`config.mk`:
```
export PLATFORM = asap7
export DESIGN_NAME = seq_multiplier_flat
export DESIGN_NICKNAME = d
export VERILOG_FILES = /design/src/rtl/seq_multiplier_if.sv /design/src/rtl/seq_multiplier.sv /design/src/flat_wrapper.sv
export SDC_FILE = /design/constraint.sdc
export NUM_CORES = 1
export LEC_CHECK = 0
export ABC_AREA = 0
export BUFFER_PORTS_ARGS = -buffer_cell BUFx3_ASAP7_75t_R
export CAP_MARGIN = 5
export CORE_ASPECT_RATIO = 2
export CORE_UTILIZATION = 25
export CORNER = BC
export DETAILED_ROUTE_END_ITERATION = 8
export PLACE_DENSITY = 0.39
export RECOVER_POWER = 25
export SLEW_MARGIN = 20
export SYNTH_ARGS = -nofsm -noshare
export SYNTH_HDL_FRONTEND = slang
export SYNTH_SLANG_ARGS = --single-unit
export TNS_END_PERCENT = 20
```
`constraint.sdc`:
```
# times in ps, capacitances in fF
create_clock -name clk -period 791 [get_ports clk]
set_input_delay 0 -clock clk [delete_from_list [all_inputs] [get_ports clk]]
set_output_delay 0 -clock clk [all_outputs]
set_load 1 [all_outputs]
```
`src/rtl/seq_multiplier_if.sv`:
```
// Operand/result bundle between the execute stage and the iterative multiplier.
interface seq_multiplier_if #(
    parameter int unsigned WIDTH = 32
);
    logic             start;
    logic             isSigned;
    logic [WIDTH-1:0] X;
    logic [WIDTH-1:0] Y;
    logic [WIDTH-1:0] Zlo;
    logic [WIDTH-1:0] Zhi;
    logic             busy;
    logic             done;

    modport master (
        output start, isSigned, X, Y,
        input  Zlo, Zhi, busy, done
    );

    modport slave (
        input  start, isSigned, X, Y,
        output Zlo, Zhi, busy, done
    );
endinterface

```
`src/rtl/seq_multiplier.sv`:
```
// Radix-2 shift-add multiplier: WIDTH iterations on magnitudes, sign applied to the final product.
module seq_multiplier #(
    parameter int unsigned WIDTH = 32
) (
    input logic             clk,
    input logic             reset,
    seq_multiplier_if.slave bus
);
    localparam int unsigned CntW = (WIDTH > 2) ? $clog2(WIDTH) : 1;

    typedef enum logic [1:0] {StIdle, StRun, StDone} state_e;

    state_e             state_q, state_d;
    logic [WIDTH-1:0]   mcand_q, mcand_d;
    // Upper half accumulates partial sums; lower half starts as the multiplier and shifts out.
    logic [2*WIDTH-1:0] prod_q, prod_d;
    logic [CntW-1:0]    cnt_q, cnt_d;
    logic               sgn_q, sgn_d;
    logic               neg_q, neg_d;
    logic [WIDTH-1:0]   zlo_q, zlo_d;
    logic [WIDTH-1:0]   zhi_q, zhi_d;

    logic [WIDTH:0]     sum;
    logic [2*WIDTH-1:0] step;
    logic [2*WIDTH-1:0] result;
    logic [WIDTH-1:0]   x_abs;
    logic [WIDTH-1:0]   y_abs;

    always_comb begin
        sum    = {1'b0, prod_q[2*WIDTH-1:WIDTH]} + (prod_q[0] ? {1'b0, mcand_q} : '0);
        step   = {sum, prod_q[WIDTH-1:1]};
        result = (sgn_q && neg_q) ? ('0 - step) : step;
        // The most negative value negates to itself, which is its correct unsigned magnitude.
        x_abs  = (bus.isSigned && bus.X[WIDTH-1]) ? ('0 - bus.X) : bus.X;
        y_abs  = (bus.isSigned && bus.Y[WIDTH-1]) ? ('0 - bus.Y) : bus.Y;
    end

    always_comb begin
        state_d = state_q;
        mcand_d = mcand_q;
        prod_d  = prod_q;
        cnt_d   = cnt_q;
        sgn_d   = sgn_q;
        neg_d   = neg_q;
        zlo_d   = zlo_q;
        zhi_d   = zhi_q;

        unique case (state_q)
            StIdle, StDone: begin
                if (bus.start) begin
                    state_d = StRun;
                    sgn_d   = bus.isSigned;
                    neg_d   = bus.isSigned && (bus.X[WIDTH-1] ^ bus.Y[WIDTH-1]);
                    mcand_d = x_abs;
                    prod_d  = {{WIDTH{1'b0}}, y_abs};
                    cnt_d   = '0;
                end else begin
                    state_d = StIdle;
                end
            end
            StRun: begin
                prod_d = step;
                cnt_d  = cnt_q + CntW'(1);
                if (cnt_q == CntW'(WIDTH - 1)) begin
                    state_d = StDone;
                    zhi_d   = result[2*WIDTH-1:WIDTH];
                    zlo_d   = result[WIDTH-1:0];
                end
            end
            default: state_d = StIdle;
        endcase
    end

    always_ff @(posedge clk or posedge reset) begin
        if (reset) begin
            state_q <= StIdle;
            mcand_q <= '0;
            prod_q  <= '0;
            cnt_q   <= '0;
            sgn_q   <= 1'b0;
            neg_q   <= 1'b0;
            zlo_q   <= '0;
            zhi_q   <= '0;
        end else begin
            state_q <= state_d;
            mcand_q <= mcand_d;
            prod_q  <= prod_d;
            cnt_q   <= cnt_d;
            sgn_q   <= sgn_d;
            neg_q   <= neg_d;
            zlo_q   <= zlo_d;
            zhi_q   <= zhi_d;
        end
    end

    assign bus.Zlo  = zlo_q;
    assign bus.Zhi  = zhi_q;
    assign bus.busy = (state_q == StRun);
    assign bus.done = (state_q == StDone);
endmodule

```
`src/flat_wrapper.sv`:
```
// flat-port wrapper written by rule: the top's interface ports become plain ports
module seq_multiplier_flat 
#(
    parameter int unsigned WIDTH = 32
)
  (clk, reset, bus_start, bus_isSigned, bus_X, bus_Y, bus_Zlo, bus_Zhi, bus_busy, bus_done);
  seq_multiplier_if #(.WIDTH(WIDTH)) bus_i ();
  input logic clk;
  input logic reset;
  input wire logic [$bits(bus_i.start)-1:0] bus_start;
  input wire logic [$bits(bus_i.isSigned)-1:0] bus_isSigned;
  input wire logic [$bits(bus_i.X)-1:0] bus_X;
  input wire logic [$bits(bus_i.Y)-1:0] bus_Y;
  output wire logic [$bits(bus_i.Zlo)-1:0] bus_Zlo;
  output wire logic [$bits(bus_i.Zhi)-1:0] bus_Zhi;
  output wire logic [$bits(bus_i.busy)-1:0] bus_busy;
  output wire logic [$bits(bus_i.done)-1:0] bus_done;
  assign bus_i.start = bus_start;
  assign bus_i.isSigned = bus_isSigned;
  assign bus_i.X = bus_X;
  assign bus_i.Y = bus_Y;
  assign bus_Zlo = bus_i.Zlo;
  assign bus_Zhi = bus_i.Zhi;
  assign bus_busy = bus_i.busy;
  assign bus_done = bus_i.done;
  seq_multiplier #(.WIDTH(WIDTH)) u_core (.clk(clk), .reset(reset), .bus(bus_i));
endmodule
```
`asap7_excerpts/config.mk`:
```
# Some lines of asap7/config.mk
# The design's config.mk overrides what is set with ?=.
export DONT_USE_CELLS          = *x1p*_ASAP7* *xp*_ASAP7*
export DONT_USE_CELLS          += SDF* ICG*
export PLACE_DENSITY ?= 0.60
export MIN_ROUTING_LAYER       ?= M2
export MIN_CLK_ROUTING_LAYER   ?= M4
export MAX_ROUTING_LAYER       ?= M7
```
`asap7_excerpts/tech.lef`:
```
# Some lines of asap7/lef/asap7_tech_1x_201209.lef
LAYER M1
  TYPE ROUTING ;
  DIRECTION VERTICAL ;
  PITCH 0.036 ;
  WIDTH 0.018 ;
END M1
LAYER M2
  TYPE ROUTING ;
  DIRECTION HORIZONTAL ;
  WIDTH 0.018 ;
  PITCH 0.045 0.036 ;
END M2
LAYER M3
  TYPE ROUTING ;
  DIRECTION VERTICAL ;
  PITCH 0.036 ;
  WIDTH 0.018 ;
END M3
LAYER M4
  TYPE ROUTING ;
  DIRECTION HORIZONTAL ;
  PITCH 0.048 ;
  WIDTH 0.024 ;
END M4
LAYER M5
  TYPE ROUTING ;
  DIRECTION VERTICAL ;
  PITCH 0.048 ;
  WIDTH 0.024 ;
END M5
LAYER M6
  TYPE ROUTING ;
  DIRECTION HORIZONTAL ;
  PITCH 0.064 ;
  WIDTH 0.032 ;
END M6
LAYER M7
  TYPE ROUTING ;
  DIRECTION VERTICAL ;
  PITCH 0.064 ;
  WIDTH 0.032 ;
  TYPE ROUTING ;
  DIRECTION VERTICAL ;
END M7
# Some lines of asap7/lef/asap7sc7p5t_28_R_1x_220121a.lef
SITE asap7sc7p5t
  CLASS CORE ;
  SIZE 0.054 BY 0.270 ;
END asap7sc7p5t
```
`asap7_excerpts/setRC.tcl`:
```
# Some lines of asap7/setRC.tcl
# kohm/um and fF/um, for estimates until the routed wires are extracted.
set_layer_rc -layer M2 -resistance 4.62311E-02 -capacitance 1.84542E-01
set_layer_rc -layer M3 -resistance 3.63251E-02 -capacitance 1.53955E-01
set_layer_rc -layer M4 -resistance 2.03083E-02 -capacitance 1.89434E-01
set_layer_rc -layer M5 -resistance 1.93005E-02 -capacitance 1.71593E-01
set_layer_rc -layer M6 -resistance 1.18619E-02 -capacitance 1.76146E-01
set_layer_rc -layer M7 -resistance 1.25311E-02 -capacitance 1.47030E-01
set_wire_rc -signal -resistance 3.23151E-02 -capacitance 1.73323E-01
set_wire_rc -clock -resistance 5.13971E-02 -capacitance 1.44549E-01
```
`asap7_excerpts/cells.lib`:
```
/* Parts of the Liberty data used for synthesis and timing (excerpt, values as in the source). It
   holds, for a selection of cell families, the type with the most total area after synthesis of run
   1. It also covers part of the worst setup path after synthesis of run 1. Delay tables are given
   for some arcs of that path. Further tables are examples, with their first few index points only.
   All files have the units and conditions of the first. Other cells, attributes and tables are
   omitted. */
/* asap7/lib/NLDM/asap7sc7p5t_AO_RVT_FF_nldm_211120.lib.gz */
library (asap7sc7p5t_AO_RVT_FF_nldm_211120) {
  delay_model : table_lookup;
  capacitive_load_unit (1,ff);
  leakage_power_unit : "1pW";
  time_unit : "1ps";
  voltage_unit : "1V";
  nom_temperature : 0;
  nom_voltage : 0.77;
  operating_conditions (PVT_0P77V_0C) {
    process : 1;
    temperature : 0;
    voltage : 0.77;
  }
  cell (AO21x1_ASAP7_75t_R) {
    area : 0.08748;
    leakage_power () {
      value : 82.0151;
    }
    pin (Y) {
      direction : output;
      function : "(A1 * A2) + (B)";
    }
    pin (A1) {
      direction : input;
      capacitance : 0.620008;
      rise_capacitance : 0.620008;
      fall_capacitance : 0.611597;
    }
    pin (A2) {
      direction : input;
      capacitance : 0.634173;
      rise_capacitance : 0.634173;
      fall_capacitance : 0.634001;
    }
    pin (B) {
      direction : input;
      capacitance : 0.634463;
      rise_capacitance : 0.626818;
      fall_capacitance : 0.634463;
    }
  }
}
/* asap7/lib/NLDM/asap7sc7p5t_OA_RVT_FF_nldm_211120.lib.gz */
library (asap7sc7p5t_OA_RVT_FF_nldm_211120) {
  lu_table_template (delay_template_7x7_x1) {
    variable_1 : input_net_transition;
    variable_2 : total_output_net_capacitance;
  }
  cell (OA31x2_ASAP7_75t_R) {
    area : 0.2187;
    pin (Y) {
      direction : output;
      function : "(A1 * B1) + (A2 * B1) + (A3 * B1)";
      timing () {
        related_pin : "A3";
        timing_sense : positive_unate;
        timing_type : combinational;
        cell_rise (delay_template_7x7_x1) {
          index_1 ("5, 10, 20, 40, 80, 160, 320");
          index_2 ("1.44, 2.88, 5.76, 11.52, 23.04, 46.08, 92.16");
          values ( \
            "18.4112, 21.1719, 25.6701, 33.7745, 49.1873, 79.6632, 140.47", \
            "19.6394, 22.3431, 26.8892, 34.9914, 50.4238, 80.8895, 141.703", \
            "22.4587, 25.1474, 29.6834, 37.7863, 53.2123, 83.6895, 144.502", \
            "26.8276, 29.5638, 34.2378, 42.4194, 57.8266, 88.2905, 149.084", \
            "32.8139, 35.6547, 40.3114, 48.556, 64.0676, 94.7412, 155.465", \
            "41.1337, 44.2029, 49.0589, 57.3058, 72.8448, 103.516, 164.637", \
            "52.8685, 56.3086, 61.6793, 70.2997, 85.9016, 116.49, 177.548" \
          );
        }
      }
    }
    pin (A1) {
      direction : input;
      capacitance : 0.976859;
      rise_capacitance : 0.958731;
      fall_capacitance : 0.976859;
    }
    pin (A2) {
      direction : input;
      capacitance : 0.981166;
      rise_capacitance : 0.965254;
      fall_capacitance : 0.981166;
    }
    pin (A3) {
      direction : input;
      capacitance : 1.15869;
      rise_capacitance : 1.15869;
      fall_capacitance : 1.1571;
    }
    pin (B1) {
      direction : input;
      capacitance : 0.556164;
      rise_capacitance : 0.556164;
      fall_capacitance : 0.54864;
    }
  }
  cell (OAI22x1_ASAP7_75t_R) {
    area : 0.1458;
    leakage_power () {
      value : 120.078;
    }
    pin (Y) {
      direction : output;
      function : "(!A1 * !A2) + (!B1 * !B2)";
    }
    pin (A1) {
      direction : input;
      capacitance : 1.19764;
      rise_capacitance : 1.18129;
      fall_capacitance : 1.19764;
    }
    pin (A2) {
      direction : input;
      capacitance : 1.33519;
      rise_capacitance : 1.33519;
      fall_capacitance : 1.33423;
    }
    pin (B1) {
      direction : input;
      capacitance : 1.10439;
      rise_capacitance : 1.10301;
      fall_capacitance : 1.10439;
    }
    pin (B2) {
      direction : input;
      capacitance : 1.24926;
      rise_capacitance : 1.24926;
      fall_capacitance : 1.23281;
    }
  }
}
/* asap7/lib/NLDM/asap7sc7p5t_SIMPLE_RVT_FF_nldm_211120.lib.gz */
library (asap7sc7p5t_SIMPLE_RVT_FF_nldm_250407) {
  lu_table_template (delay_template_7x7) {
    variable_1 : input_net_transition;
    variable_2 : total_output_net_capacitance;
  }
  power_lut_template (power_template_7x7) {
    variable_1 : input_transition_time;
    variable_2 : total_output_net_capacitance;
  }
  cell (AND4x1_ASAP7_75t_R) {
    area : 0.10206;
    pin (Y) {
      direction : output;
      function : "(A * B * C * D)";
      timing () {
        related_pin : "D";
        timing_sense : positive_unate;
        timing_type : combinational;
        cell_rise (delay_template_7x7) {
          index_1 ("5, 10, 20, 40, 80, 160, 320");
          index_2 ("0.72, 1.44, 2.88, 5.76, 11.52, 23.04, 46.08");
          values ( \
            "21.5407, 24.4278, 29.2699, 37.665, 53.196, 83.5155, 143.911", \
            "22.1376, 25.022, 29.858, 38.2563, 53.791, 84.1086, 144.489", \
            "23.1777, 26.0617, 30.894, 39.2961, 54.8279, 85.1505, 145.556", \
            "24.6138, 27.5692, 32.4811, 40.9674, 56.5559, 86.8762, 147.269", \
            "26.7493, 29.7651, 34.758, 43.3363, 59.0565, 89.5232, 149.919", \
            "29.9204, 33.1069, 38.3001, 47.0652, 62.9146, 93.4259, 153.977", \
            "34.1975, 37.717, 43.3561, 52.6223, 68.9572, 99.7136, 160.329" \
          );
        }
      }
    }
    pin (A) {
      direction : input;
      capacitance : 0.65759;
      rise_capacitance : 0.656388;
      fall_capacitance : 0.65759;
    }
    pin (B) {
      direction : input;
      capacitance : 0.613859;
      rise_capacitance : 0.613859;
      fall_capacitance : 0.603316;
    }
    pin (C) {
      direction : input;
      capacitance : 0.612111;
      rise_capacitance : 0.612111;
      fall_capacitance : 0.600632;
    }
    pin (D) {
      direction : input;
      capacitance : 0.630056;
      rise_capacitance : 0.630056;
      fall_capacitance : 0.617848;
    }
  }
  cell (NAND2x1_ASAP7_75t_R) {
    area : 0.08748;
    cell_leakage_power : 73.0228;
    leakage_power () {
      value : 73.0228;
    }
    pin (Y) {
      direction : output;
      function : "(!A) + (!B)";
    }
    pin (A) {
      direction : input;
      capacitance : 1.07898;
      rise_capacitance : 1.07898;
      fall_capacitance : 1.04531;
    }
    pin (B) {
      direction : input;
      capacitance : 1.08055;
      rise_capacitance : 1.07894;
      fall_capacitance : 1.08055;
    }
  }
  cell (XNOR2x2_ASAP7_75t_R) {
    area : 0.16038;
    cell_leakage_power : 154.365;
    leakage_power () {
      value : 154.365;
    }
    pin (Y) {
      direction : output;
      function : "(A * B) + (!A * !B)";
      internal_power () {
        related_pin : "B";
        rise_power (power_template_7x7) {
          index_1 ("5, 10, 20");
          index_2 ("1.44, 2.88, 5.76");
          values ( \
            "1.28126, 1.30148, 1.31864", \
            "1.26902, 1.28803, 1.30624", \
            "1.2616, 1.28099, 1.29937" \
          );
        }
      }
    }
    pin (A) {
      direction : input;
      capacitance : 1.08224;
      rise_capacitance : 1.07583;
      fall_capacitance : 1.08224;
    }
    pin (B) {
      direction : input;
      capacitance : 1.01434;
      rise_capacitance : 1.01434;
      fall_capacitance : 0.918217;
    }
  }
}
/* asap7/lib/NLDM/asap7sc7p5t_SEQ_RVT_FF_nldm_220123.lib */
library (asap7sc7p5t_SEQ_RVT_FF_nldm_220123) {
  power_lut_template (passive_power_template_7x1) {
    variable_1 : input_transition_time;
  }
  cell (DFFASRHQNx1_ASAP7_75t_R) {
    area : 0.37908;
    leakage_power () {
      value : 190.671;
    }
    pin (QN) {
      direction : output;
      function : "IQN";
    }
    pin (CLK) {
      direction : input;
      capacitance : 0.503152;
      rise_capacitance : 0.503152;
      fall_capacitance : 0.502958;
      internal_power () {
        when : "(!D * !RESETN * !SETN * !QN)";
        rise_power (passive_power_template_7x1) {
          index_1 ("5, 10, 20");
          values ( \
            "0.3345, 0.32966, 0.324972" \
          );
        }
      }
    }
    pin (D) {
      direction : input;
      capacitance : 0.623429;
      rise_capacitance : 0.623429;
      fall_capacitance : 0.620511;
    }
    pin (RESETN) {
      direction : input;
      capacitance : 0.802909;
      rise_capacitance : 0.802909;
      fall_capacitance : 0.800303;
    }
    pin (SETN) {
      direction : input;
      capacitance : 1.16446;
      rise_capacitance : 1.16211;
      fall_capacitance : 1.16446;
    }
    ff (IQN,IQNN) {
      clear : "!SETN";
      clocked_on : "CLK";
      next_state : "!D";
      preset : "!RESETN";
    }
  }
}
```
; ---- Yosys cells after proc, flatten, opt, wreduce, memory -nomap -nowiden
; Index checks and enable logic that the tools add are counted.
[op_classes]
n_addsub = 5
n_eq_ne = 5
n_mux = 11
bitwise = 1
n_reduce_logical = 10
[ops]
columns = operator, n
row1 = 2-to-1 mux 64 bit, 2
row2 = case mux 64 bit (2 select lines), 1
row3 = 2-to-1 mux 32 bit, 3
row4 = subtractor 1 x 32 -> 32 bit (first input constant), 2
row5 = subtractor 1 x 64 -> 64 bit (first input constant), 1
row6 = adder 32 x 33 -> 33 bit, 1
row7 = case mux 5 bit (2 select lines), 1
row8 = AND reduction 2 bit, 3
row9 = adder 5 x 1 -> 5 bit (second input constant), 1
row10 = == test 5 bit (second input constant), 1
row11 = 2-to-1 mux 5 bit, 1
row12 = logical AND 1 bit, 4
row13 = case mux 2 bit (2 select lines), 1
row14 = == test 2 x 1 -> 1 bit (second input constant), 1
row15 = == test 2 bit (second input constant), 1
row16 = logical NOT 2 bit, 1
row17 = 2-to-1 mux 2 bit, 1
row18 = inequality test 2 x 1 -> 1 bit (second input constant), 1
row19 = inequality test 2 bit (second input constant), 1
row20 = nonzero test 2 bit, 1
row21 = OR reduction 2 bit, 1
row22 = 2-to-1 mux 1 bit, 1
row23 = XOR 1 bit, 1
[totals]
regBits = 169
input_bits = 68
out_inout_bits = 66

; ---- Depth between registers and ports, before layout
; Gate-level depths: netlist of run 1.
[depth]
ltp_word = 4
mapped_depth = 19

; ---- Worst setup path before layout of run 1
; OpenSTA, ideal clock, no wires.
[synth_path]
path_kind = reg2reg
start = register u_core.prod_q[0]
end = register u_core.zhi_q[29], in the netlist u_core.bus.Zhi[29]
setup_time_ps = 14.8
t_arrival_ps = 516.1
setup_slack_ps = 260.2
stages_incl_launch_ff = 20
n_path_buf = 5
path_cell_list = DFFASRHQNx1 > BUFx3 > BUFx2 > BUFx2 > BUFx2 > BUFx2 > NOR2x1 > FAx1 > OA21x2 > OA33x2 > OAI21x1 > XOR2x2 > OA21x2 > AND4x1 > AND5x1 > AND3x1 > AND4x1 > AND5x1 > OA21x2 > OA31x2
[synth_between]
elab_chain_len = 4
[synth_lines]
columns = item, line_no
row1 = from (decl), seq_multiplier.sv:16  ; logic [2*WIDTH-1:0] prod_q, prod_d;
row2 = from (signal assigned), seq_multiplier.sv:87  ; prod_q <= prod_d;
row3 = 2-to-1 mux 32 bit *, seq_multiplier.sv:30  ; sum = {1'b0, prod_q[2*WIDTH-1:WIDTH]} + (prod_q[0] ? {1'b0, mcand_q} : '0);
row4 = adder 32 x 33 -> 33 bit *, seq_multiplier.sv:30
row5 = subtractor 1 x 64 -> 64 bit, seq_multiplier.sv:32  ; result = (sgn_q && neg_q) ? ('0 - step) : step;
row6 = 2-to-1 mux 64 bit *, seq_multiplier.sv:32
row7 = to (signal assigned), seq_multiplier.sv:92  ; zhi_q <= zhi_d;
row8 = to (decl), seq_multiplier.sv:21  ; logic [WIDTH-1:0] zhi_q, zhi_d;
; Every way passes the cells marked *; elsewhere a longest branch is shown, timed or not.
; A chain may end at the register's enable or synchronous reset.

; ---- Final worst setup path of run 1
[layout_path]
start = register u_core.prod_q[0]
end = register u_core.zhi_q[31], in the netlist u_core.bus.Zhi[31]
; The elaborated chain is that of the path after synthesis.

; ---- Use of the excerpt's cells after synthesis of run 1
[synth_cell_usage]
columns = cell, n, area_um2
row1 = DFFASRHQNx1, 169, 64.065
row2 = XNOR2x2, 92, 14.755
row3 = AO21x1, 166, 14.522
row4 = OAI22x1, 67, 9.769
row5 = NAND2x1, 106, 9.273
row6 = AND4x1, 20, 2.041
row7 = OA31x2, 6, 1.312
row8 = types not in the excerpt (34), 948, 93.837
row9 = all cells, 1574, 209.573

; ---- Worst setup path after synthesis of run 1, arc by arc
; OpenSTA, ideal clock, no wires.
[synth_launch]
path_kind = reg2reg
launch_clock_arrival_ps = 0.0
[synth_path_arcs]
columns = cell, pins, edges, in_slew_ps, load_fF, arc_delay_ps, out_arrival_ps
row1 = DFFASRHQNx1, CLK->QN, rise->rise, 0.0, 0.69, 35.3, 35.3
row2 = BUFx3, A->Y, rise->rise, 13.3, 4.66, 17.4, 52.7
row3 = BUFx2, A->Y, rise->rise, 12.6, 9.11, 26.0, 78.8
row4 = BUFx2, A->Y, rise->rise, 29.8, 7.79, 28.1, 106.9
row5 = BUFx2, A->Y, rise->rise, 26.3, 10.71, 31.4, 138.2
row6 = BUFx2, A->Y, rise->rise, 34.7, 9.64, 31.5, 169.8
row7 = NOR2x1, B->Y, rise->fall, 31.8, 2.24, 16.0, 185.8
row8 = FAx1, B->CON, fall->rise, 20.4, 2.85, 30.7, 216.5
row9 = OA21x2, A2->Y, rise->rise, 47.8, 0.61, 22.5, 239.0
row10 = OA33x2, B1->Y, rise->rise, 7.3, 1.38, 20.0, 259.0
row11 = OAI21x1, B->Y, rise->fall, 9.6, 3.87, 14.2, 273.2
row12 = XOR2x2, A->Y, fall->rise, 22.8, 3.28, 31.3, 304.5
row13 = OA21x2, B->Y, rise->rise, 14.6, 2.40, 19.6, 324.2
row14 = AND4x1, D->Y, rise->rise, 11.6, 2.17, 27.7, 351.8
row15 = AND5x1, B->Y, rise->rise, 19.0, 2.98, 35.6, 387.4
row16 = AND3x1, A->Y, rise->rise, 25.4, 1.86, 24.7, 412.1
row17 = AND4x1, B->Y, rise->rise, 16.0, 1.66, 26.1, 438.2
row18 = AND5x1, E->Y, rise->rise, 16.3, 3.90, 39.4, 477.6
row19 = OA21x2, A2->Y, rise->rise, 30.4, 1.16, 20.8, 498.3
row20 = OA31x2, A3->Y, rise->rise, 8.5, 0.62, 17.7, 516.1
[synth_path_end]
t_arrival_ps = 516.1
t_required_ps = 776.2
setup_slack_ps = 260.2

==> results of run 1 <==
## area by class of cell
cell class              count  share of cell area (%)
clock buffers              17                    2.05
inverters                 133                    2.24
multi-input cells        1152                    50.5
clock inverters            15                   0.916
repair buffers            441                    13.4
well taps                 302                    3.39
flip-flops and latches    169                    24.7
tie cells                 169                    2.85
## worst min-delay path: stages
cell and delay, ps:
BUFx2 10, BUFx3 12, BUFx2 13, XNOR2x2 18, BUFx2 12, AO21x1 14
## metrics by stage
step,util [%],setup slack [ps],instance area [um2],instances
detailed placement,27.6,256,230,2068
CTS,31.1,249,259,2396
global placement,27.6,258,230,2068
floorplan,-,260,217,1742
global route,31.2,227,259,2398
finish,31.2,241,259,2398
## where the power goes
group          total (mW)  switching, mW  internal, mW  leakage (nW)
clock               0.379          0.169         0.210          6.63
combinational        2.48           1.17          1.31           121
sequential          0.797          0.264         0.533          19.2
## Yosys cell counts, drive strengths merged (22+ instances only)
library cell,n
AND2,85
AND3,75
AND4,22
AO21,166
AOI21,24
BUF,119
DFFASRHQN,169
INV,133
NAND2,106
NOR2,66
OA21,87
OAI21,34
OAI22,67
OR2,34
OR3,48
XNOR2,92
XOR2,84
## registers in the layout, indices dropped and copies added (netlist names)
signal	count
u_core.cnt_q	5
u_core.bus.Zlo	32
u_core.sgn_q	1
u_core.bus.Zhi	32
u_core.neg_q	1
u_core.prod_q	64
u_core.state_q	2
u_core.mcand_q	32
## path summary, 6_finish.rpt
path	to	slack, ps	depth (start not counted)
max in group asynchronous	u_core.prod_q[14]$_DFFE_PP0P_	543	9
min in group asynchronous	u_core.bus.Zhi[15]$_DFFE_PP0P_	30	8
setup reg to reg	u_core.bus.Zhi[31]$_DFFE_PP0P_	241	15
hold / removal	u_core.prod_q[9]$_DFFE_PP0P_	6	6
hold reg to reg	u_core.bus.Zhi[26]$_DFFE_PP0P_	41	1
setup / recovery	u_core.bus.Zhi[31]$_DFFE_PP0P_	241	15
## layer usage
metal | up-vias | routed length (um) | global-route usage, %
M3 | 511 | 3740 | 19.5
M1 | 6294 | - | -
M2 | 9606 | 2130 | 14.4
M7 | - | 3 | 0
M5 | 2 | 98 | 1.52
M4 | 74 | 255 | 1.58
M6 | 2 | 0 | 0
## kinds of logic (layout without fill, tap and decap cells)
| family | count (synthesis) | in the layout | synth area share (%) |
|---|---|---|---|
| and+or+nand+nor | 488 | 488 | 21.7 |
| AOI/OAI and AO/OA | 473 | 473 | 26.2 |
| buffers and inverters | 252 | 606 | 6.99 |
| xor gates and xnor gates | 176 | 176 | 13.5 |
| DFF | 169 | 169 | 30.6 |
| adders and majority gates | 15 | 15 | 0.974 |
| other | 1 | 169 | 0.0209 |
==> impl_metrics.toml, run 1 <==
[outcome]
status = "finished with violations"
violations = "slew limit"

[route]
ant_nets = 0
num_vias = 16489
drtIter0Drc = 284
drt_first_pass_iters = 4
drc = 0
vias_per_cell = 6.88
wirelength_um = 6230
routedWlPerCell_um = 2.60

[clock_network]
clkTransAtPathRegs_ps = 12
clkSinkCount = 169
clockRootBuffer = "BUFx8"
clk_latency_ps = 70
tritoncts = "built"
cts_resized = 0
hold_buffers = 296
cts_inserted_buffers = 17
htreeDepth = 4
cts_setup_buffers = 0
clk_path_buf_depth = 2

[cells_and_area]
fin_nets = 2152
regArea_um2 = 64.1
layout-drive-gt1-share_pct = 44.0
layout_common_cells = "BUFx2 (298), DFFASRHQNx1 (169), TIEHIx1 (169), AO21x1 (165), BUFx3 (140)"
antennaDiodeCount = 0
final_common_cell = "BUFx2"
multiInputGateArea_um2 = 131
area_growth_pct = 23.8
fill_cells = 4089

[floorplanning]
dieArea_um2 = 965
core_area_um2 = 832
io_pins = 134
initial_core_util_pct = 25.2
core.rowCount = 151
die_h_um = 42.9
die_w_um = 22.5

[synthesis]
synth_area_per_cell_um2 = 0.133
syn-cell-area_um2 = 210
synthArstFlopShare_pct = 100
ys_seq_elements = 169
postSynthCellCount = 1574
synth_top_area_cell = "DFFASRHQNx1"
synth_cell_type_count = 41
ys_warn_count = 1
seq_area_frac_synth_pct = 30.6
synthTopCellsByArea = "DFFASRHQNx1 (31%), XNOR2x2 (7.0%), AO21x1 (6.9%)"
synth_top_area_share_pct = 30.6
ys.flop_type = "DFFASRHQNx1"

[critical_path]
crit_top_cell = "AND4x1"
cp_max_fo = 24
critPathMaxStageDelay_ps = 104
worstPathRequired_ps = 836
crit_family = "simple AND/OR/NAND/NOR gates"
cp.arrival_ps = 595
endpoint_kind = "register"
crit_buf_inv = 1
cp-startpoint = "u_core.prod_q[0]$_DFFE_PP0P_"
r2r-start = "u_core.prod_q[0]$_DFFE_PP0P_"
cp-start-kind = "register"
criticalPathCategory = "register to register"
cpMaxStageDelayCell = "DFFASRHQNx1"
path_cells = "OR3x1 -> INVx1 -> FAx1 -> OA21x2 -> OA33x2 -> OAI21x1 -> XOR2x2 -> OA21x2 -> AND4x1 -> AND5x1 -> AND3x1 -> AND4x1 -> AND5x1 -> OR4x1 -> AND4x1"

[global_route]
grt_pass1_vias = 15548
grt_usage_pct = 7.78
grt_pass1_wl_um = 9220
grt_overflow = 0
grt_max_degree = 77

[run]
maxCapViolCount = 0

[timing]
setup_viol = 0
hold_viol_final = 0
setup_tns_ps = 0
final_max_slew_viol_count = 13
rsz0062_at_grt = "no"
fmax_mhz = 1820
worst-slew-pin-transition_ps = 324
fin_skew_ps = 12.4
finalCritPeriodShare_pct = 69.5
relSlewSlack_pct = -1.31
whs_ps = 6.32
fin_crit_ps = 550

[power]
irDropWorstVdd_uv = 3580
p_leak_nw = 146
total_power_mw = 3.66
p_per_area_nw_per_um2 = 14100

[hold_path]
min_from = "bus_Y[9]"
hp-class = "primary input to register"

[placement]
io_buffer_count = 133
gp_congestion = 0.588
dp_hpwl_um = 4670
Note: power is estimated with default switching activity, not from simulation.
==> inputs of run 2 (changes only) <==
- ABC_AREA: 0 -> 1
- PLACE_DENSITY: 0.39 -> 0.4
- clock period: 791 -> 460 ps (I/O delays scaled with it)
==> run 2 against run 1 <==
Net effect:
- the run now ends clean
- fmax is 26% higher
- clock power rose by 79%
- global-route usage down 0.30 points
- die area rose by 1.8%
- largest power group unchanged
==> impl_metrics.toml, run 2 <==
[global_route]
grt_pass1_wl_um = 8920
grt_max_degree = 64
grt_usage_pct = 7.48
grt_overflow = 0
grt_pass1_vias = 15434

[floorplanning]
core_area_um2 = 847
initial_core_util_pct = 25.2
io_pins = 134
die_w_um = 22.7
dieArea_um2 = 983
die_h_um = 43.3
core.rowCount = 152

[critical_path]
r2r-start = "u_core.prod_q[0]$_DFFE_PP0P_"
r2r_slack_ps = 25
cp.arrival_ps = 484
reg2reg_to = "u_core.bus.Zhi[28]$_DFFE_PP0P_"
criticalPathCategory = "register to register"
cp-start-kind = "register"
critPathMaxStageDelay_ps = 61
crit_top_cell = "NOR2x1"
endpoint_kind = "register"
crit_family = "simple AND/OR/NAND/NOR gates"
r2r_cells = 18
cp_max_fo = 20
cpMaxStageDelayCell = "DFFASRHQNx1"
path_cells = "BUFx6f -> BUFx6f -> NOR2x1 -> XOR2x2 -> NOR2x1 -> NAND2x1 -> NOR2x1 -> AND2x2 -> OAI21x1 -> NAND2x1 -> XOR2x2 -> NOR2x1 -> AND2x2 -> AOI21x1 -> INVx1 -> AOI21x1 -> OAI21x1 -> NAND2x1"
worstPathRequired_ps = 509
crit_buf_inv = 3

[timing]
fin_skew_ps = 13.1
worst-slew-pin-transition_ps = 276
fin_crit_ps = 435
setup_viol = 0
relSlewSlack_pct = 13.7
hold_viol_final = 0
fmax_mhz = 2300
rsz0062_at_grt = "no"
final_max_slew_viol_count = 0
setup_tns_ps = 0
finalCritPeriodShare_pct = 94.6

[placement]
dpl-instance-area_um2 = 239
io_buffer_count = 133
gp_congestion = 0.570
dp_hpwl_um = 4820

[cells_and_area]
fin_area_um2 = 267
final_common_cell = "INVx1"
layout_common_cells = "INVx1 (280), NOR2x1 (272), BUFx2 (270), DFFASRHQNx1 (169), TIEHIx1 (169)"
antennaDiodeCount = 0
layout-drive-gt1-share_pct = 32.6
largest_reg_flops = 64
area_growth_pct = 25.0
largest-register = "u_core.prod_q"
final_util_pct = 31.5
fin_nets = 2332

[synthesis]
ys_seq_elements = 169
synth_top_area_cell = "DFFASRHQNx1"
synth_area_per_cell_um2 = 0.125
ys_warn_count = 1
synth_cell_type_count = 38
synth_top_area_share_pct = 30.0
syn-cell-area_um2 = 214
postSynthCellCount = 1712
yosys-top-cells-count = "INVx1 (280), NOR2x1 (273), DFFASRHQNx1 (169)"
seq_area_frac_synth_pct = 30.0
synthArstFlopShare_pct = 100
synth_most_common_cell = "INVx1"
ys.flop_type = "DFFASRHQNx1"
synthTopCellsByArea = "DFFASRHQNx1 (30%), XOR2x2 (12%), NOR2x1 (11%)"

[clock_network]
tritoncts = "built"
clk_latency_ps = 70
clkTransAtPathRegs_ps = 12
clkSinkCount = 169
clk_path_buf_depth = 2
clockRootBuffer = "BUFx8"
cts_inserted_buffers = 17
htreeDepth = 4

[hold_path]
hp-class = "primary input to register"
hold_depth = 4
min_from = "bus_Y[0]"
min_to = "u_core.prod_q[0]$_DFFE_PP0P_"

[route]
drtIter0Drc = 230
vias_per_cell = 6.13
routedWlPerCell_um = 2.32
wirelength_um = 5980
drc = 0
ant_nets = 0
drt_first_pass_iters = 4
num_vias = 15822

[power]
p_leak_nw = 149
p_per_area_nw_per_um2 = 20400
irDropWorstVdd_uv = 5390

[run]
maxCapViolCount = 0

[outcome]
status = "finished clean"
-- run 2: how the worst max path moves through the flow --
| stage | start | end | cells past startpoint |
|---|---|---|---|
| 6_report | u_core.prod_q[0]$_DFFE_PP0P_ | u_core.bus.Zhi[28]$_DFFE_PP0P_ | 18 |
| 5_1_grt | u_core.prod_q[0]$_DFFE_PP0P_ | u_core.bus.Zhi[30]$_DFFE_PP0P_ | 18 |
| 4_1_cts | u_core.prod_q[0]$_DFFE_PP0P_ | u_core.bus.Zhi[28]$_DFFE_PP0P_ | 18 |
| 3_5_place_dp | u_core.prod_q[0]$_DFFE_PP0P_ | u_core.bus.Zhi[28]$_DFFE_PP0P_ | 18 |
| 3_3_place_gp | u_core.prod_q[0]$_DFFE_PP0P_ | u_core.bus.Zhi[25]$_DFFE_PP0P_ | 18 |
| 2_1_floorplan | u_core.prod_q[0]$_DFFE_PP0P_ | u_core.bus.Zhi[25]$_DFFE_PP0P_ | 21 |
-- run 2: report_power, final --
group / internal (mW) / switching, mW
registers: 0.890 / 0.242
logic: 1.66 / 1.97
clock network: 0.379 / 0.298
-- run 2: cell type report --
cell class / instances / area [um2]
Sequential cell: 169 / 64.1
Timing Repair Buffer: 422 / 33.3
Fill cell: 4190 / 579
Multi-Input combinational cell: 1198 / 132
Tap cell: 304 / 8.86
Clock inverter: 14 / 3.28
Inverter: 286 / 12.6
Tie cell: 169 / 7.39
Clock buffer: 18 / 5.54
-- run 2: worst reg2reg max path, stage delays in order (launching register included) --
cell and delay, ps:
DFFASRHQNx1 61, BUFx6f 28, BUFx6f 50, NOR2x1 19, XOR2x2 35, NOR2x1 19
NAND2x1 27, NOR2x1 19, AND2x2 20, OAI21x1 7, NAND2x1 14, XOR2x2 33
NOR2x1 12, AND2x2 24, AOI21x1 14, INVx1 11, AOI21x1 10, OAI21x1 9
NAND2x1 10
-- run 2: stage by stage --
stage | instances | worst slack [ps] | hold WS (ps) | power, mW
after detailed placement | 2283 | 35.4 | 18.3 | 4.66
after global placement | 2283 | 34.8 | 18.2 | 4.65
after CTS | 2577 | 31.8 | 0.0639 | 5.50
after global routing | 2580 | 10.7 | 1.03 | 5.67
final | 2580 | 24.7 | 2.17 | 5.44
after floorplan | 1880 | 70.6 | 2.92 | 4.12
-- run 2: logic make-up after synthesis --
logic type | synth area share [%]
and+or+nand+nor | 27.8
DFF | 30.0
adders and majority gates | 0.0956
xor gates and xnor gates | 14.1
other | 0.0205
buffers and inverters | 8.19
AOI/OAI and AO/OA | 19.7
-- run 2: timing repair --
action | in CTS | in global routing
hold endpoints to repair | 125 | 8
hold buffers | 262 | 3
setup endpoints to repair | 0 | 0
setup buffers | 0 | 0
resized for setup | 0 | 0
-- run 2: routing by layer --
layer,track usage [%],routed length [um]
M7,0,0
M5,1.50,109
M2,13.6,1980
M6,0,0
M3,19.0,3650
M4,1.30,241
==> inputs of run 3 (changes only) <==
- RECOVER_POWER: 25 -> default
==> run 3 against run 2 <==
Net effect:
- hold slack lost 1.2 ps
- core utilization about the same
- total power hardly changed
- sequential cell count unchanged
- combinational power barely moved
- wire length fell by 0.12%
- worst setup slack worse by 2.3 ps
- global-route usage is the same
- critical path depth stayed put
- clock power about the same
- die area unchanged
- sequential share of layout area barely moved
==> impl_metrics.toml, run 3 (synthesized netlist as in run 2, its figures left out) <==
[outcome]
status = "finished clean"

[floorplanning]
io_pins = 134
die_h_um = 43.3
die_w_um = 22.7
core_area_um2 = 847
dieArea_um2 = 983
initial_core_util_pct = 25.2
core.rowCount = 152

[placement]
dp_hpwl_um = 4820
dpl-instance-area_um2 = 239
gp_congestion = 0.570
placedCellCount = 2283
io_buffer_count = 133

[critical_path]
cp_max_fo = 20
critPathMaxStageDelay_ps = 61
criticalPathCategory = "register to register"
cpMaxStageDelayCell = "DFFASRHQNx1"
crit_buf_inv = 3
crit_family = "simple AND/OR/NAND/NOR gates"
endpoint_kind = "register"
cp-start-kind = "register"
worstPathRequired_ps = 508
cp.arrival_ps = 486
path_cells = "BUFx6f -> BUFx6f -> NOR2x1 -> XOR2x2 -> NOR2x1 -> NAND2x1 -> NOR2x1 -> AND2x2 -> OAI21x1 -> NAND2x1 -> XOR2x2 -> NOR2x1 -> AND2x2 -> AOI21x1 -> INVx1 -> AOI21x1 -> OAI21x1 -> NAND2x1"
crit_top_cell = "NOR2x1"

[timing]
fmax_mhz = 2290
rsz0062_at_grt = "no"
setup_viol = 0
relSlewSlack_pct = 51.2
hold_viol_final = 0
final_max_slew_viol_count = 0
finalCritPeriodShare_pct = 95.1
setup_tns_ps = 0
worst-slew-pin-transition_ps = 156
fin_crit_ps = 438
fin_skew_ps = 12.4

[route]
routedWlPerCell_um = 2.32
drt_first_pass_iters = 4
wl_m3_um = 3640
vias_per_cell = 6.11
num_vias = 15762
wl_m2_um = 1980
drc = 0
route.m4.wl_um = 241
ant_nets = 0
drtIter0Drc = 221
wirelength_um = 5980

[power]
p_per_area_nw_per_um2 = 20400
irDropWorstVdd_uv = 5400
p_leak_nw = 149

[cells_and_area]
largest_reg_flops = 64
fin_nets = 2332
final_util_pct = 31.6
antennaDiodeCount = 0
stdcell_count = 2580
final_common_cell = "INVx1"
area_growth_pct = 25.2
layout-drive-gt1-share_pct = 32.6
fin_area_um2 = 267
largest-register = "u_core.prod_q"
layout_common_cells = "INVx1 (279), NOR2x1 (272), BUFx2 (265), DFFASRHQNx1 (169), TIEHIx1 (169)"

[clock_network]
clk_path_buf_depth = 2
tritoncts = "built"
clk_latency_ps = 70
cts_resized = 0
clkTransAtPathRegs_ps = 12
cts_setup_buffers = 0
hold_buffers = 262
cts_inserted_buffers = 17
clkSinkCount = 169
clockRootBuffer = "BUFx8"
htreeDepth = 4

[global_route]
grt_max_degree = 64
grt_pass1_wl_um = 8920
grt_pass1_vias = 15434
grt_overflow = 0
grt_usage_pct = 7.48

[hold_path]
hp-class = "primary input to register"

[run]
maxCapViolCount = 0
[run 3: cell count changes in the layout (fill, tap and decap cells not counted)]
| cell | previous run | this run |
|---|---|---|
| BUFx2 | 270 | 265 |
| BUFx3 | 147 | 149 |
| BUFx6f | 5 | 8 |
| INVx1 | 280 | 279 |
| INVx3 | 0 | 1 |
[run 3: layout make-up]
type,instances,area [um2]
flip-flops and latches,169,64.1
inverters,286,12.6
clock buffers,18,5.54
tie cells,169,7.39
repair buffers,422,33.5
clock inverters,14,3.28
well taps,304,8.86
fillers,4193,579
multi-input cells,1198,132
[run 3: per-layer routing]
layer | vias up | share of wire [%] | GRT usage [%]
M5 | 0 | 1.8 | 1.50
M4 | 61 | 4.0 | 1.30
M1 | 6385 | - | -
M6 | 0 | 0 | 0
M7 | - | 0 | 0
M3 | 385 | 61 | 19.0
M2 | 8931 | 33 | 13.6
[run 3: path summary, 6_finish.rpt]
check	start	end	slack, ps	cells past startpoint
min	bus_Y[0]	u_core.prod_q[0]$_DFFE_PP0P_	1	4
min reg2reg	u_core.prod_q[63]$_DFFE_PP0P_	u_core.prod_q[63]$_DFFE_PP0P_	40	1
min in group asynchronous	reset	u_core.mcand_q[19]$_DFFE_PP0P_	8	7
max	u_core.prod_q[0]$_DFFE_PP0P_	u_core.bus.Zhi[28]$_DFFE_PP0P_	22	18
max reg2reg	u_core.prod_q[0]$_DFFE_PP0P_	u_core.bus.Zhi[28]$_DFFE_PP0P_	22	18
max in group asynchronous	reset	u_core.mcand_q[31]$_DFFE_PP0P_	355	8
[run 3: power by group]
part	switching, mW	internal [mW]	leakage, nW	total (mW)
sequential	0.242	0.889	18.9	1.13
combinational	1.97	1.66	123	3.63
clock	0.299	0.379	7.00	0.678
total	2.51	2.93	149	5.44
[run 3: through the flow]
| stage | hold WS, ps | total power, mW | worst slack (ps) |
|---|---|---|---|
| 4_1_cts | 0.0639 | 5.50 | 31.8 |
| 5_1_grt | 1.03 | 5.67 | 10.7 |
| 3_5_place_dp | 18.3 | 4.66 | 35.4 |
| 6_report | 0.982 | 5.44 | 22.4 |
| 3_3_place_gp | 18.2 | 4.65 | 34.8 |
| 2_1_floorplan | 2.92 | 4.12 | 70.6 |
[run 3: worst reg2reg max path: cells and delay by family (launching register included)]
family                    cells  stage delay (ps)
AOI/OAI and AO/OA             4               39
xor gates and xnor gates      2               68
buffers and inverters         3               88
DFF                           1               61
and+or+nand+nor               9              165
